File: config.mk
export PLATFORM = asap7
export DESIGN_NAME = spi_slave_rf
export DESIGN_NICKNAME = d
export VERILOG_FILES = /design/src/rtl/spi_slave_rf.sv
export SDC_FILE = /design/constraint.sdc
export NUM_CORES = 1
export LEC_CHECK = 0
export BUFFER_PORTS_ARGS = -buffer_cell BUFx3_ASAP7_75t_R
export CORE_MARGIN = 1
export CORE_UTILIZATION = 63
export CORNER = BC
export CTS_CLUSTER_DIAMETER = 5
export DETAILED_ROUTE_END_ITERATION = 10
export GPL_TIMING_DRIVEN = 0
export PLACE_DENSITY = 0.95
export SETUP_SLACK_MARGIN = 5.0
export SKIP_CTS_REPAIR_TIMING = 1
export SLEW_MARGIN = 10
export SYNTH_ARGS = -nofsm -noshare
export SYNTH_HDL_FRONTEND = slang
export SYNTH_SLANG_ARGS = --single-unit
File: constraint.sdc
# times in ps, capacitances in fF
create_clock -name clk -period 540 [get_ports clk]
set_clock_uncertainty 10 [all_clocks]
set_input_delay 108 -clock clk [delete_from_list [all_inputs] [get_ports clk]]
set_output_delay 108 -clock clk [all_outputs]
set_load 2 [all_outputs]
File: src/rtl/spi_slave_rf.sv
// rtl/spi_slave_rf.sv - SPI mode-0 responder with oversampled pins and one-entry transmit holding register
module spi_slave_rf #(
    parameter logic [7:0] IDLE_BYTE = 8'hFF
) (
    input  logic       clk,
    input  logic       rstn,
    input  logic       sclk,
    input  logic       csn,
    input  logic       mosi,
    output logic       miso,
    input  logic [7:0] tx_byte,
    input  logic       tx_load,
    output logic       tx_ready,
    output logic       tx_underrun,
    output logic [7:0] rx_byte,
    output logic       rx_valid,
    output logic       busy,
    output logic       frame_end
);

    typedef enum logic {
        IDLE  = 1'b0,
        SHIFT = 1'b1
    } state_t;

    state_t state, state_n;

    logic sclk_s1, sclk_s2, sclk_prev;
    logic csn_s1, csn_s2, csn_prev;
    logic mosi_s1, mosi_s2;
    logic sclk_rise, sclk_fall, csn_fall, csn_rise;
    logic started, armed;

    logic [7:0] sh_tx;
    logic [7:0] sh_rx;
    logic [2:0] bit_cnt;
    logic       reload;
    logic [7:0] hold_data;
    logic       hold_full;

    logic       load_pt;
    logic       do_rx;
    logic       do_tx;
    logic       do_abort;
    logic [7:0] load_byte;

    // Pin synchronizers, registered edge pulses, and the csn arming flag.
    // armed only rises once csn has really been seen high after reset, so a
    // reset released while csn is already low cannot fake a csn fall.
    always_ff @(posedge clk or negedge rstn) begin
        if (!rstn) begin
            sclk_s1   <= 1'b0;
            sclk_s2   <= 1'b0;
            sclk_prev <= 1'b0;
            csn_s1    <= 1'b1;
            csn_s2    <= 1'b1;
            csn_prev  <= 1'b1;
            mosi_s1   <= 1'b0;
            mosi_s2   <= 1'b0;
            sclk_rise <= 1'b0;
            sclk_fall <= 1'b0;
            csn_fall  <= 1'b0;
            csn_rise  <= 1'b0;
            started   <= 1'b0;
            armed     <= 1'b0;
        end else begin
            sclk_s1   <= sclk;
            sclk_s2   <= sclk_s1;
            sclk_prev <= sclk_s2;
            csn_s1    <= csn;
            csn_s2    <= csn_s1;
            csn_prev  <= csn_s2;
            mosi_s1   <= mosi;
            mosi_s2   <= mosi_s1;
            sclk_rise <= sclk_s2 & ~sclk_prev;
            sclk_fall <= ~sclk_s2 & sclk_prev;
            csn_fall  <= armed & csn_prev & ~csn_s2;
            csn_rise  <= csn_s2 & ~csn_prev;
            started   <= 1'b1;
            armed     <= armed | (started & csn_s1);
        end
    end

    // Frame state register.
    always_ff @(posedge clk or negedge rstn) begin
        if (!rstn) begin
            state <= IDLE;
        end else begin
            state <= state_n;
        end
    end

    // Next state and per-cycle actions; csn_rise takes priority over sclk edges.
    always_comb begin
        state_n  = state;
        load_pt  = 1'b0;
        do_rx    = 1'b0;
        do_tx    = 1'b0;
        do_abort = 1'b0;
        case (state)
            IDLE: begin
                if (csn_fall) begin
                    state_n = SHIFT;
                    load_pt = 1'b1;
                end
            end
            SHIFT: begin
                if (csn_rise) begin
                    state_n  = IDLE;
                    do_abort = 1'b1;
                end else if (sclk_rise) begin
                    do_rx = 1'b1;
                end else if (sclk_fall) begin
                    if (reload) begin
                        load_pt = 1'b1;
                    end else begin
                        do_tx = 1'b1;
                    end
                end
            end
            default: state_n = IDLE;
        endcase
    end

    assign load_byte = hold_full ? hold_data : IDLE_BYTE;
    assign tx_ready  = ~hold_full;
    assign busy      = (state == SHIFT);

    // Shift registers, holding register and output pulses.
    always_ff @(posedge clk or negedge rstn) begin
        if (!rstn) begin
            sh_tx       <= 8'h00;
            sh_rx       <= 8'h00;
            bit_cnt     <= 3'd7;
            reload      <= 1'b0;
            miso        <= 1'b0;
            hold_data   <= 8'h00;
            hold_full   <= 1'b0;
            rx_byte     <= 8'h00;
            rx_valid    <= 1'b0;
            tx_underrun <= 1'b0;
            frame_end   <= 1'b0;
        end else begin
            rx_valid    <= 1'b0;
            tx_underrun <= 1'b0;
            frame_end   <= 1'b0;

            // A consuming load point frees the slot before a same-cycle tx_load lands.
            if (tx_load && (!hold_full || load_pt)) begin
                hold_data <= tx_byte;
                hold_full <= 1'b1;
            end else if (load_pt) begin
                hold_full <= 1'b0;
            end

            if (load_pt) begin
                sh_tx       <= load_byte;
                miso        <= load_byte[7];
                tx_underrun <= ~hold_full;
                reload      <= 1'b0;
                if (state == IDLE) begin
                    bit_cnt <= 3'd7;
                end
            end

            if (do_rx) begin
                sh_rx[bit_cnt] <= mosi_s2;
                if (bit_cnt == 3'd0) begin
                    rx_byte  <= {sh_rx[7:1], mosi_s2};
                    rx_valid <= 1'b1;
                    reload   <= 1'b1;
                    bit_cnt  <= 3'd7;
                end else begin
                    bit_cnt <= bit_cnt - 3'd1;
                end
            end

            if (do_tx) begin
                miso <= sh_tx[bit_cnt];
            end

            if (do_abort) begin
                frame_end <= 1'b1;
                sh_rx     <= 8'h00;
                bit_cnt   <= 3'd7;
                reload    <= 1'b0;
                miso      <= 1'b0;
            end
        end
    end

endmodule

==> tab_implementation.tex, run 1 <==
\begin{tabular}{lr}
\hline
Metric & Value \\
\hline
\multicolumn{2}{l}{\textbf{STA}} \\
Final count of hold timing violations & 0 \\
Tightest slew margin relative to the limit & 55.6\% \\
Aggregate negative setup slack & 0 ps \\
Final Critical Period & 253 ps \\
Period utilization & 46.8\% \\
Worst hold margin & 18.8 ps \\
Worst slew pin tran & 142 ps \\
Final setup slack of the worst path & 287 ps \\
Setup repair after global routing missed its margin & no \\
Top achievable clock speed & 3.96 GHz \\
Number of endpoints failing setup at the final stage & 0 \\
Number of max-slew violations in the final report & 0 \\
\multicolumn{2}{l}{\textbf{Logic synthesis}} \\
Mean cell area of the mapped netlist & 0.162 um2 \\
Most frequent cells after synthesis & 55 x DFFASRHQNx1, 29 x INVx1, 21 x NAND2x1, 19 x OA21x2, 15 x AO21x1 \\
Count of unique library cells instantiated by Yosys & 25 \\
Cells after Synth & 217 \\
Leading cell types by total area after synthesis & DFFASRHQNx1 59\%, OA21x2 5.5\%, NAND2x1 5.2\% \\
Proportion of synthesized chip area in sequential cells & 59.2\% \\
FF+latch count, synth & 55 \\
Share of flip-flops with an asynchronous set or reset after synthesis & 100\% \\
Commonest register cell after synthesis & DFFASRHQNx1 \\
Count of synthesis-stage warnings from yosys & 1 \\
Cell with the most instances after synthesis & DFFASRHQNx1 \\
Area share of the leading cell type in the synthesized netlist & 59.2\% \\
Cell accounting for the most synthesized area & DFFASRHQNx1 \\
Summed instance area of the synthesized netlist & 35.2 um2 \\
\multicolumn{2}{l}{\textbf{CTS}} \\
H-tree depth & 2 \\
CTS tree & built \\
Clock latency of the later-clocked register in the worst-skew pair & 44 ps \\
Clock buffer depth & 2 \\
Sinks on Clock Net & 55 \\
Clock slew seen by the registers of the worst setup and hold paths & 37 ps \\
Total clock buffers created by CTS & 5 \\
Root buffer selected by CTS & BUFx2 \\
\multicolumn{2}{l}{\textbf{Placement}} \\
Number of placed instances with taps included & 353 \\
Count of input and output buffers & 27 \\
Final GP Congestion & 0.512 \\
Worst slack at placement & 315 ps \\
Post-DP HPWL & 408 um \\
\multicolumn{2}{l}{\textbf{Floorplanning}} \\
Starting Density & 65.3\% \\
Area of the core & 53.9 um2 \\
Full die area & 89.8 um2 \\
Floorplan die width & 9.48 um \\
Placement Rows & 27 \\
Number of top-level design ports & 28 \\
Chip height & 9.48 um \\
\multicolumn{2}{l}{\textbf{Critical path}} \\
Number of cells on the worst reg-to-reg path & 7 \\
Peak fanout along the critical path & 9 \\
Critical register-to-register path endpoint & hold\_data[6] \\
Sort of element at the end of the critical path & primary output \\
Critical Path Start Type & register \\
Startpoint-to-endpoint class of the critical path & register to primary output \\
Startpoint of the most critical setup path & busy \\
CP Data Required Time & 422 ps \\
Critical path arrival & 135 ps \\
FF-to-FF setup slack & 321 ps \\
Startpoint of the worst register-to-register path & csn\_rise \\
\multicolumn{2}{l}{\textbf{Power}} \\
Combinational power share & 25.8\% \\
Power per unit of standard cell area & 7700 mW/mm2 \\
Proportion of power drawn by the clock network & 21.3\% \\
Internal power component & 0.213 mW \\
Switching portion of total power & 34.6\% \\
Switching Power & 0.112 mW \\
Worst voltage drop across the vdd grid & 1.80 mV \\
Standby leakage power & 19.8 nW \\
Part of the total power dissipated in sequential elements & 52.9\% \\
\multicolumn{2}{l}{\textbf{Finish}} \\
Proportion of layout cells with a drive suffix above 1 & 25.4\% \\
Synth-to-layout area growth & 19.8\% \\
Finished Core Util & 78.3\% \\
Final instance count without filler cells & 361 \\
Fin nets & 320 \\
Diodes inserted & 0 \\
Filler cell count in the final layout & 260 \\
\multicolumn{2}{l}{\textbf{Global route}} \\
Global router's overall resource usage & 8.01\% \\
Wire length of the first global-routing pass & 918 um \\
Via count of the first global-routing pass & 2,097 \\
Pin count of the biggest net entering global routing & 56 \\
Remaining global-route overflow & 0 \\
\multicolumn{2}{l}{\textbf{Drt}} \\
DRC violations left & 0 \\
Antenna Violating Nets Remaining & 0 \\
M3 layer wire length in the routed design & 291 um \\
Iteration-0 DRC count of the detailed router & 27 \\
M2 Wirelength & 176 um \\
Wire per inst & 1.48 um \\
Length of the first detailed-routing pass in iterations & 3 \\
Detailed-route vias per instance & 6.01 \\
Routed wire length on M4 & 51 um \\
Number of vias after detailed routing & 2,169 \\
Final Routed Wirelength & 535 um \\
\multicolumn{2}{l}{\textbf{Worst hold path}} \\
Startpoint of the most critical hold path & mosi\_s1 \\
Min-delay worst type & register to register \\
Hold worst-path end & mosi\_s2 \\
Number of cells on the worst hold path & 1 \\
\multicolumn{2}{l}{\textbf{Run status}} \\
Status & finished, final reports clean \\
\multicolumn{2}{l}{\textbf{Job}} \\
Max capacitance violation total & 0 \\
\hline
\end{tabular}
## worst max path at each step
stage	to	slack, ps
3_5_place_dp	hold_data[6]	315
3_3_place_gp	hold_data[6]	317
2_1_floorplan	hold_data[6]	332
5_1_grt	busy	279
6_report	busy	287
4_1_cts	busy	286
## state kept, by name, indices dropped and copies added (netlist names), 3 cells and up
name / cells
hold_data: 8
rx_byte: 8
sh_tx: 8
sh_rx: 7
bit_cnt: 3
## worst max-delay path: stages (launching register included)
cell and delay [ps]:
DFFASRHQNx1 48, BUFx6f 19, INVx4 8, BUFx3 14
## metal layers
metal	global-route usage [%]	vias to the layer above	share of wire [%]
M6	0	0	0
M1	-	835	-
M7	0	-	0
M4	3.05	16	9.5
M5	2.75	0	2.8
M3	16.8	118	54
M2	16.7	1200	33
## power groups by stage
stage	combinational (mW)	clock (mW)	sequential [mW]
floorplan	0.0672	0	0.173
global placement	0.0819	0	0.175
detailed placement	0.0834	0	0.176
CTS	0.0839	0.0699	0.172
global route	0.0878	0.0738	0.173
finish	0.0838	0.0693	0.172
## cell type report
cell class / instances / area, um2 / share of cell area (%)
tie cells: 56 / 2.45 / 5.80
multi-input cells: 122 / 12.0 / 28.5
inverters: 31 / 1.41 / 3.35
clock inverters: 3 / 0.277 / 0.656
repair buffers: 27 / 2.36 / 5.60
flip-flops and latches: 55 / 20.8 / 49.4
well taps: 54 / 1.57 / 3.73
clock buffers: 5 / 0.365 / 0.864
plain buffers: 8 / 0.889 / 2.11
## cells in the final DEF, fill, tap and decap left out, types with 3 or more instances in the layout
cell type,instances
AND2x2,12
AND3x1,10
AND4x1,3
AO21x1,15
AO32x1,3
AOI211x1,3
AOI21x1,14
BUFx2,8
BUFx3,28
BUFx6f,4
DFFASRHQNx1,55
INVx1,29
INVx4,3
NAND2x1,21
NOR2x1,6
OA21x2,19
OR3x1,5
OR4x1,6
TIEHIx1,56
## cell families (layout without fill, tap and decap cells)
| kind of cell | count (synthesis) | in the layout | synth area share (%) |
|---|---|---|---|
| buf+inv | 39 | 74 | 6.54 |
| compound gates | 56 | 56 | 17.1 |
| simple gates | 66 | 66 | 17.1 |
| flops | 55 | 55 | 59.2 |
| other cells | 1 | 56 | 0.124 |
## metrics by stage
stage                     total power [mW]  instance area [um2]
after floorplan                      0.240                 37.6
after global placement               0.257                 41.6
after detailed placement             0.259                 41.6
after CTS                            0.326                 42.2
after global routing                 0.335                 42.2
final                                0.325                 42.2
Power figures use the tool's default switching activity.
==> run 2, diff against run 1 <==
--- a/config.mk
+++ b/config.mk
@@ -5,14 +5,15 @@
 export SDC_FILE = /design/constraint.sdc
 export NUM_CORES = 1
 export LEC_CHECK = 0
+export ABC_AREA = 1
 export BUFFER_PORTS_ARGS = -buffer_cell BUFx3_ASAP7_75t_R
 export CORE_MARGIN = 1
-export CORE_UTILIZATION = 63
+export CORE_UTILIZATION = 53
 export CORNER = BC
 export CTS_CLUSTER_DIAMETER = 5
 export DETAILED_ROUTE_END_ITERATION = 10
 export GPL_TIMING_DRIVEN = 0
-export PLACE_DENSITY = 0.95
+export PLACE_DENSITY = 0.86
 export SETUP_SLACK_MARGIN = 5.0
 export SKIP_CTS_REPAIR_TIMING = 1
 export SLEW_MARGIN = 10
==> constraint.sdc (replaced) <==
# times in ps, capacitances in fF
create_clock -name clk -period 218 [get_ports clk]
set_clock_uncertainty 10 [all_clocks]
set_input_delay 43.6 -clock clk [delete_from_list [all_inputs] [get_ports clk]]
set_output_delay 43.6 -clock clk [all_outputs]
set_load 2 [all_outputs]
==> run 2 against run 1 <==
  * Non-clock buffer count increased by 13
  * Register-to-register slack got worse by 310 ps
  * Worst setup slack got worse by 270 ps
  * Clock power increased by 150%
  * Critical path type is now register to register
  * Highest routed layer unchanged
==> tab_implementation.tex, run 2 <==
\begin{tabular}{lr}
\hline
Metric & Value \\
\hline
\multicolumn{2}{l}{\textbf{Global route}} \\
Via count of the first global-routing pass & 2,145 (was 2,097) \\
Wire length of the first global-routing pass & 896 um (was 918 um) \\
Busiest grt layer & M3 (unchanged) \\
Grt M3 use & 14.3\% (was 16.8\%) \\
Remaining global-route overflow & 0 (unchanged) \\
M4 track demand over resource in global routing & 2.59\% (was 3.05\%) \\
Pin count of the biggest net entering global routing & 56 (unchanged) \\
Global router's overall resource usage & 6.26\% (was 8.01\%) \\
M2 layer usage reported by global route & 11.7\% (was 16.7\%) \\
\multicolumn{2}{l}{\textbf{Logic synthesis}} \\
Count of unique library cells instantiated by Yosys & 21 (was 25) \\
Most frequent cells after synthesis & 55 x DFFASRHQNx1, 45 x INVx1, 42 x NAND2x1, 31 x NOR2x1, 14 x OAI21x1 (was 55 x DFFASRHQNx1, 29 x INVx1, 21 x NAND2x1, 19 x OA21x2, 15 x AO21x1) \\
Count of synthesis-stage warnings from yosys & 1 (unchanged) \\
Cell with the most instances after synthesis & DFFASRHQNx1 (unchanged) \\
Cell accounting for the most synthesized area & DFFASRHQNx1 (unchanged) \\
Summed instance area of the synthesized netlist & 37.5 um2 (was 35.2 um2) \\
FF+latch count, synth & 55 (unchanged) \\
Share of flip-flops with an asynchronous set or reset after synthesis & 100\% (unchanged) \\
Area share of the leading cell type in the synthesized netlist & 55.7\% (was 59.2\%) \\
Mean cell area of the mapped netlist & 0.150 um2 (was 0.162 um2) \\
Leading cell types by total area after synthesis & DFFASRHQNx1 56\%, NAND2x1 9.8\%, NOR2x1 7.2\% (was DFFASRHQNx1 59\%, OA21x2 5.5\%, NAND2x1 5.2\%) \\
Cells after Synth & 249 (was 217) \\
Commonest register cell after synthesis & DFFASRHQNx1 (unchanged) \\
Proportion of synthesized chip area in sequential cells & 55.7\% (was 59.2\%) \\
\multicolumn{2}{l}{\textbf{Power}} \\
Internal power component & 0.580 mW (was 0.213 mW) \\
Total power draw & 0.957 mW (was 0.325 mW) \\
Standby leakage power & 21.1 nW (was 19.8 nW) \\
Proportion of power drawn by the clock network & 17.8\% (was 21.3\%) \\
Worst voltage drop across the vdd grid & 5.14 mV (was 1.80 mV) \\
Power per unit of standard cell area & 20,900 mW/mm2 (was 7700 mW/mm2) \\
Combinational power share & 34.0\% (was 25.8\%) \\
Part of the total power dissipated in sequential elements & 48.2\% (was 52.9\%) \\
Switching portion of total power & 39.4\% (was 34.6\%) \\
Switching Power & 0.377 mW (was 0.112 mW) \\
\multicolumn{2}{l}{\textbf{CTS}} \\
H-tree depth & 2 (unchanged) \\
Sinks on Clock Net & 55 (unchanged) \\
Clock slew seen by the registers of the worst setup and hold paths & 38 ps (was 37 ps) \\
CTS tree & built (unchanged) \\
Clock buffer depth & 2 (unchanged) \\
Clock latency of the later-clocked register in the worst-skew pair & 44 ps (about the same) \\
Root buffer selected by CTS & BUFx2 (unchanged) \\
Total clock buffers created by CTS & 5 (unchanged) \\
\multicolumn{2}{l}{\textbf{STA}} \\
Setup repair after global routing missed its margin & no (unchanged) \\
Top achievable clock speed & 4.91 GHz \\
Number of max-slew violations in the final report & 0 (unchanged) \\
Worst hold margin & 0.922 ps (was 18.8 ps) \\
Final count of hold timing violations & 0 (unchanged) \\
Period utilization & 93.4\% \\
Number of endpoints failing setup at the final stage & 0 (unchanged) \\
Tightest slew margin relative to the limit & 54.7\% (was 55.6\%) \\
Final Critical Period & 204 ps \\
Aggregate negative setup slack & 0 ps (unchanged) \\
Worst slew pin tran & 145 ps (was 142 ps) \\
\multicolumn{2}{l}{\textbf{Floorplanning}} \\
Number of top-level design ports & 28 (unchanged) \\
Floorplan die width & 10.4 um (was 9.48 um) \\
Placement Rows & 30 (was 27) \\
Area of the core & 67.8 um2 (was 53.9 um2) \\
Full die area & 108 um2 (was 89.8 um2) \\
Chip height & 10.4 um (was 9.48 um) \\
Starting Density & 55.2\% (was 65.3\%) \\
\multicolumn{2}{l}{\textbf{Critical path}} \\
Critical Path Start Type & register (unchanged) \\
Sort of element at the end of the critical path & register (was primary output) \\
Startpoint-to-endpoint class of the critical path & register to register (was register to primary output) \\
Critical path arrival & 225 ps (was 135 ps) \\
Maximum single-stage delay on the critical path & 64 ps (was 48 ps) \\
Worst path slowest cell & DFFASRHQNx1 (unchanged) \\
Cells along the critical path & INVx4 > NAND2x2 > NOR2x2 > AND3x1 > BUFx6f > BUFx12f > OA21x2 (was BUFx6f > INVx4 > BUFx3) \\
CP Data Required Time & 239 ps (was 422 ps) \\
Peak fanout along the critical path & 10 (was 9) \\
\multicolumn{2}{l}{\textbf{Finish}} \\
Commonest cells after routing, fill and taps aside & 56 x TIEHIx1, 55 x DFFASRHQNx1, 45 x INVx1 (was 56 x TIEHIx1, 55 x DFFASRHQNx1, 29 x INVx1) \\
Most common cell after layout, fill and taps aside & TIEHIx1 (unchanged) \\
Filler cell count in the final layout & 347 (was 260) \\
Synth-to-layout area growth & 22.0\% (was 19.8\%) \\
Diodes inserted & 0 (unchanged) \\
Fin nets & 367 (was 320) \\
Proportion of layout cells with a drive suffix above 1 & 21.2\% (was 25.4\%) \\
Design area & 45.7 um2 (was 42.2 um2) \\
Registers with the highest flip-flop counts & hold\_data (8), rx\_byte (8), sh\_tx (8) (unchanged) \\
\multicolumn{2}{l}{\textbf{Job}} \\
Max capacitance violation total & 0 (unchanged) \\
\multicolumn{2}{l}{\textbf{Drt}} \\
DRC violations left & 0 (unchanged) \\
Iteration-0 DRC count of the detailed router & 56 (was 27) \\
Antenna Violating Nets Remaining & 0 (unchanged) \\
Wire per inst & 1.29 um (was 1.48 um) \\
Number of vias after detailed routing & 2,277 (was 2,169) \\
Length of the first detailed-routing pass in iterations & 3 (unchanged) \\
Detailed-route vias per instance & 5.50 (was 6.01) \\
Final Routed Wirelength & 533 um (was 535 um) \\
\multicolumn{2}{l}{\textbf{Placement}} \\
Area post-placement & 44.0 um2 (was 41.6 um2) \\
Count of input and output buffers & 27 (unchanged) \\
Post-DP HPWL & 400 um (was 408 um) \\
Final GP Congestion & 0.514 (was 0.512) \\
\multicolumn{2}{l}{\textbf{Worst hold path}} \\
Min-delay worst type & input pin to async pin (was register to register) \\
\multicolumn{2}{l}{\textbf{Run status}} \\
Status & finished, final reports clean (unchanged) \\
\hline
\end{tabular}
## run 2: cell types whose count changed after synthesis, sizes merged, moves of 4 or more
cell / previous run / this run
AND2: 12 / 1
AO21: 15 / 11
AOI21: 14 / 5
AOI22: 0 / 5
INV: 31 / 47
NAND2: 21 / 43
NOR2: 6 / 33
OA21: 19 / 13
OAI21: 1 / 14
OR3: 5 / 0
OR4: 6 / 0
## run 2: layout make-up
| type | instances | area (um2) | area share (%) |
|---|---|---|---|
| Tie cell | 56 | 2.45 | 5.36 |
| Clock inverter | 3 | 0.277 | 0.606 |
| Inverter | 47 | 2.11 | 4.63 |
| Buffer | 6 | 0.758 | 1.66 |
| Tap cell | 60 | 1.75 | 3.83 |
| Timing Repair Buffer | 42 | 3.46 | 7.56 |
| Multi-Input combinational cell | 140 | 13.7 | 30.0 |
| Clock buffer | 5 | 0.365 | 0.797 |
| Sequential cell | 55 | 20.8 | 45.6 |
## run 2: cells by family (layout without fill, tap and decap cells)
group                  Yosys count  after routing  synth area share (%)
AND/OR/NAND/NOR                 91             91                  22.1
other                            1             56                 0.117
flip-flops                      55             55                  55.7
AO/OA/AOI/OAI                   49             49                  14.4
buffers and inverters           53            103                  7.67
## run 2: worst paths after layout
kind                       startpoint    endpoint  slack, ps  cells after the start
max in group asynchronous        rstn      csn_s2        128                      1
min                              rstn  rx_byte[0]        0.9                      1
min reg2reg                   mosi_s1     mosi_s2         22                      1
max reg2reg                      busy  rx_byte[2]         14                      7
min in group clk                 sclk     sclk_s1          7                      3
max                              busy  rx_byte[2]         14                      7
## run 2: per-layer routing
metal	vias up	part of all wire [%]	wire, um
M6	0	0	0
M2	1252	35	189
M5	0	2.3	12
M1	913	-	-
M4	19	7.1	38
M3	93	55	292
M7	-	0	0
## run 2: worst max-delay path: cells and delay by family, from the launching register on
kind	cells	cell delay, ps
compound gates	1	15
buf+inv	3	46
flops	1	64
simple gates	3	50
## run 2: per-stage QoR
| step | cells | setup WS (ps) | utilization (%) |
|---|---|---|---|
| after CTS | 399 | 15.3 | 65.8 |
| after floorplan | 304 | 30.3 | - |
| after global placement | 391 | 23.5 | 64.9 |
| after global routing | 414 | 6.21 | 67.4 |
| after detailed placement | 391 | 22.6 | 64.9 |
| final | 414 | 14.4 | 67.4 |
## run 2: power by group through the flow
stage	Sequential (mW)	Combinational [mW]	Clock, mW
after floorplan	0.466	0.262	0
after global placement	0.471	0.314	0
after detailed placement	0.472	0.319	0
after CTS	0.462	0.321	0.173
after global routing	0.467	0.342	0.183
final	0.461	0.325	0.170
==> run 3, diff against run 2 <==
--- a/config.mk
+++ b/config.mk
@@ -13,7 +13,7 @@
 export CTS_CLUSTER_DIAMETER = 5
 export DETAILED_ROUTE_END_ITERATION = 10
 export GPL_TIMING_DRIVEN = 0
-export PLACE_DENSITY = 0.86
+export PLACE_DENSITY = 0.8
 export SETUP_SLACK_MARGIN = 5.0
 export SKIP_CTS_REPAIR_TIMING = 1
 export SLEW_MARGIN = 10
==> run 3 against run 2 <==
  * Sequential share of layout area down 0.12 points
  * Register-to-register slack better by 3 ps
  * Combinational power about the same
  * Worst setup slack better by 3.1 ps
  * Largest cell class unchanged
  * The run now ends with negative hold slack unresolved
  * Maximum frequency up 1.5%
  * Clock-buffer cell count up 2
==> tab_implementation.tex, run 3 (synthesis gave the netlist of run 2 again) <==
\begin{tabular}{lr}
\hline
Metric & Value \\
\hline
\multicolumn{2}{l}{\textbf{CTS}} \\
Sinks on Clock Net & 55 (unchanged) \\
Clock latency of the later-clocked register in the worst-skew pair & 43 ps (was 44 ps) \\
Clock buffer depth & 2 (unchanged) \\
CTS tree & built (unchanged) \\
Total clock buffers created by CTS & 5 (unchanged) \\
Root buffer selected by CTS & BUFx2 (unchanged) \\
Clock slew seen by the registers of the worst setup and hold paths & 36 ps (was 38 ps) \\
H-tree depth & 2 (unchanged) \\
\multicolumn{2}{l}{\textbf{Drt}} \\
Iteration-0 DRC count of the detailed router & 41 (was 56) \\
DRC violations left & 0 (unchanged) \\
Wire per inst & 1.24 um (was 1.29 um) \\
Detailed-route vias per instance & 5.37 (was 5.50) \\
Length of the first detailed-routing pass in iterations & 4 (was 3) \\
Number of vias after detailed routing & 2,225 (was 2,277) \\
Antenna Violating Nets Remaining & 0 (unchanged) \\
Final Routed Wirelength & 512 um (was 533 um) \\
\multicolumn{2}{l}{\textbf{STA}} \\
Number of max-slew violations in the final report & 0 (unchanged) \\
Top achievable clock speed & 4.99 GHz (was 4.91 GHz) \\
Period utilization & 92.0\% (was 93.4\%) \\
Tightest slew margin relative to the limit & 56.9\% (was 54.7\%) \\
Number of endpoints failing setup at the final stage & 0 (unchanged) \\
Final count of hold timing violations & 1 (was 0) \\
Final Critical Period & 200 ps (was 204 ps) \\
Worst slew pin tran & 138 ps (was 145 ps) \\
Aggregate negative setup slack & 0 ps (unchanged) \\
Worst hold margin & -0.604 ps (was 0.922 ps) \\
Setup repair after global routing missed its margin & no (unchanged) \\
\multicolumn{2}{l}{\textbf{Floorplanning}} \\
Starting Density & 55.2\% (unchanged) \\
Floorplan die width & 10.4 um (unchanged) \\
Number of top-level design ports & 28 (unchanged) \\
Full die area & 108 um2 (unchanged) \\
Area of the core & 67.8 um2 (unchanged) \\
Chip height & 10.4 um (unchanged) \\
Placement Rows & 30 (unchanged) \\
\multicolumn{2}{l}{\textbf{Finish}} \\
Commonest cells after routing, fill and taps aside & 56 x TIEHIx1, 55 x DFFASRHQNx1, 45 x INVx1 (unchanged) \\
Area of the multi-input gates & 13.7 um2 (unchanged) \\
Seq. cell area & 20.8 um2 (unchanged) \\
Filler cell count in the final layout & 376 (was 347) \\
Synth-to-layout area growth & 22.3\% (was 22.0\%) \\
Registers with the highest flip-flop counts & hold\_data (8), rx\_byte (8), sh\_tx (8) (unchanged) \\
Proportion of layout cells with a drive suffix above 1 & 21.2\% (unchanged) \\
Most common cell after layout, fill and taps aside & TIEHIx1 (unchanged) \\
Fin nets & 367 (unchanged) \\
Finished Core Util & 67.6\% (was 67.4\%) \\
Diodes inserted & 0 (unchanged) \\
\multicolumn{2}{l}{\textbf{Global route}} \\
Via count of the first global-routing pass & 2,123 (was 2,145) \\
Wire length of the first global-routing pass & 878 um (was 896 um) \\
Pin count of the biggest net entering global routing & 56 (unchanged) \\
Remaining global-route overflow & 0 (unchanged) \\
Global router's overall resource usage & 6.05\% (was 6.26\%) \\
\multicolumn{2}{l}{\textbf{Critical path}} \\
CP Data Required Time & 238 ps (was 239 ps) \\
Peak fanout along the critical path & 10 (unchanged) \\
Startpoint-to-endpoint class of the critical path & register to register (unchanged) \\
Kind of cell with the highest combined delay on the critical path & flip-flops (unchanged) \\
Worst path slowest cell & DFFASRHQNx1 (unchanged) \\
Maximum single-stage delay on the critical path & 63 ps (was 64 ps) \\
FF-to-FF setup slack & 18 ps (was 14 ps) \\
Critical path arrival & 221 ps (was 225 ps) \\
Worst Path Buf+Inv & 3 (unchanged) \\
Sort of element at the end of the critical path & register (unchanged) \\
Cells along the critical path & INVx4 > NAND2x2 > NOR2x2 > AND3x1 > BUFx6f > BUFx12f > OA21x2 (unchanged) \\
Critical Path Start Type & register (unchanged) \\
\multicolumn{2}{l}{\textbf{Power}} \\
Power per unit of standard cell area & 21,300 mW/mm2 (was 20,900 mW/mm2) \\
Worst voltage drop across the vdd grid & 5.44 mV (was 5.14 mV) \\
Standby leakage power & 21.2 nW (was 21.1 nW) \\
\multicolumn{2}{l}{\textbf{Placement}} \\
Post-DP HPWL & 379 um (was 400 um) \\
Count of input and output buffers & 27 (unchanged) \\
Final GP Congestion & 0.529 (was 0.514) \\
\multicolumn{2}{l}{\textbf{Worst hold path}} \\
Min-delay worst type & input pin to async pin (unchanged) \\
\multicolumn{2}{l}{\textbf{Run status}} \\
Status & finished with violations (was finished, final reports clean) \\
Violated checks & negative hold slack \\
\multicolumn{2}{l}{\textbf{Job}} \\
Max capacitance violation total & 0 (unchanged) \\
\hline
\end{tabular}
## run 3: changes by cell type in the layout (fill, tap and decap cells not counted), sizes merged
cell,change
BUF,+2
INV,-2
## run 3: power breakdown
group | switching (mW) | total (mW) | internal, mW
Clock | 0.118 | 0.190 | 0.0720
Sequential | 0.0549 | 0.462 | 0.407
Combinational | 0.193 | 0.322 | 0.130
## run 3: layout make-up
type                       count  share of cell area, %
sequential                    55                   45.5
multi-input combinational    140                   29.9
timing repair buffer          42                   7.54
tie                           56                   5.35
inverter                      47                   4.61
tap                           60                   3.82
buffer                         6                   1.65
clock buffer                   7                   1.46
clock inverter                 1                  0.191
## run 3: path summary, 6_finish.rpt
kind	startpoint	end	cells past startpoint
setup / recovery	busy	reload	7
hold / removal	rstn	hold_data[3]	1
setup reg to reg	busy	reload	7
hold reg to reg	mosi_s1	mosi_s2	1
max in group asynchronous	rstn	bit_cnt[1]	1
min in group clk	sclk	sclk_s1	3
## run 3: worst register-to-register path, delay by kind of cell (launching register included)
family / cells / stage delay, ps
buffers and inverters: 3 / 48
AND/OR/NAND/NOR: 3 / 51
flip-flops: 1 / 63
AO/OA/AOI/OAI: 1 / 17
## run 3: per-stage QoR
| step | setup WS, ps | hold WS (ps) | area, um2 | total power [mW] | cells |
|---|---|---|---|---|---|
| after floorplan | 30.3 | 7.81 | 39.9 | 0.728 | 304 |
| after global placement | 24.2 | 21.3 | 44.0 | 0.785 | 391 |
| after detailed placement | 24.0 | 21.4 | 44.0 | 0.790 | 391 |
| after CTS | 17.6 | -16.0 | 44.7 | 0.973 | 399 |
| after global routing | 11.8 | 4.85 | 45.8 | 1.01 | 414 |
| final | 17.5 | -0.604 | 45.8 | 0.975 | 414 |
## run 3: routing by layer
metal	up-vias	routed length (um)	track usage [%]
M7	-	0	0
M6	0	0	0
M5	0	12	1.92
M4	21	34	2.37
M3	64	280	13.4
M2	1227	185	11.7
M1	913	-	-
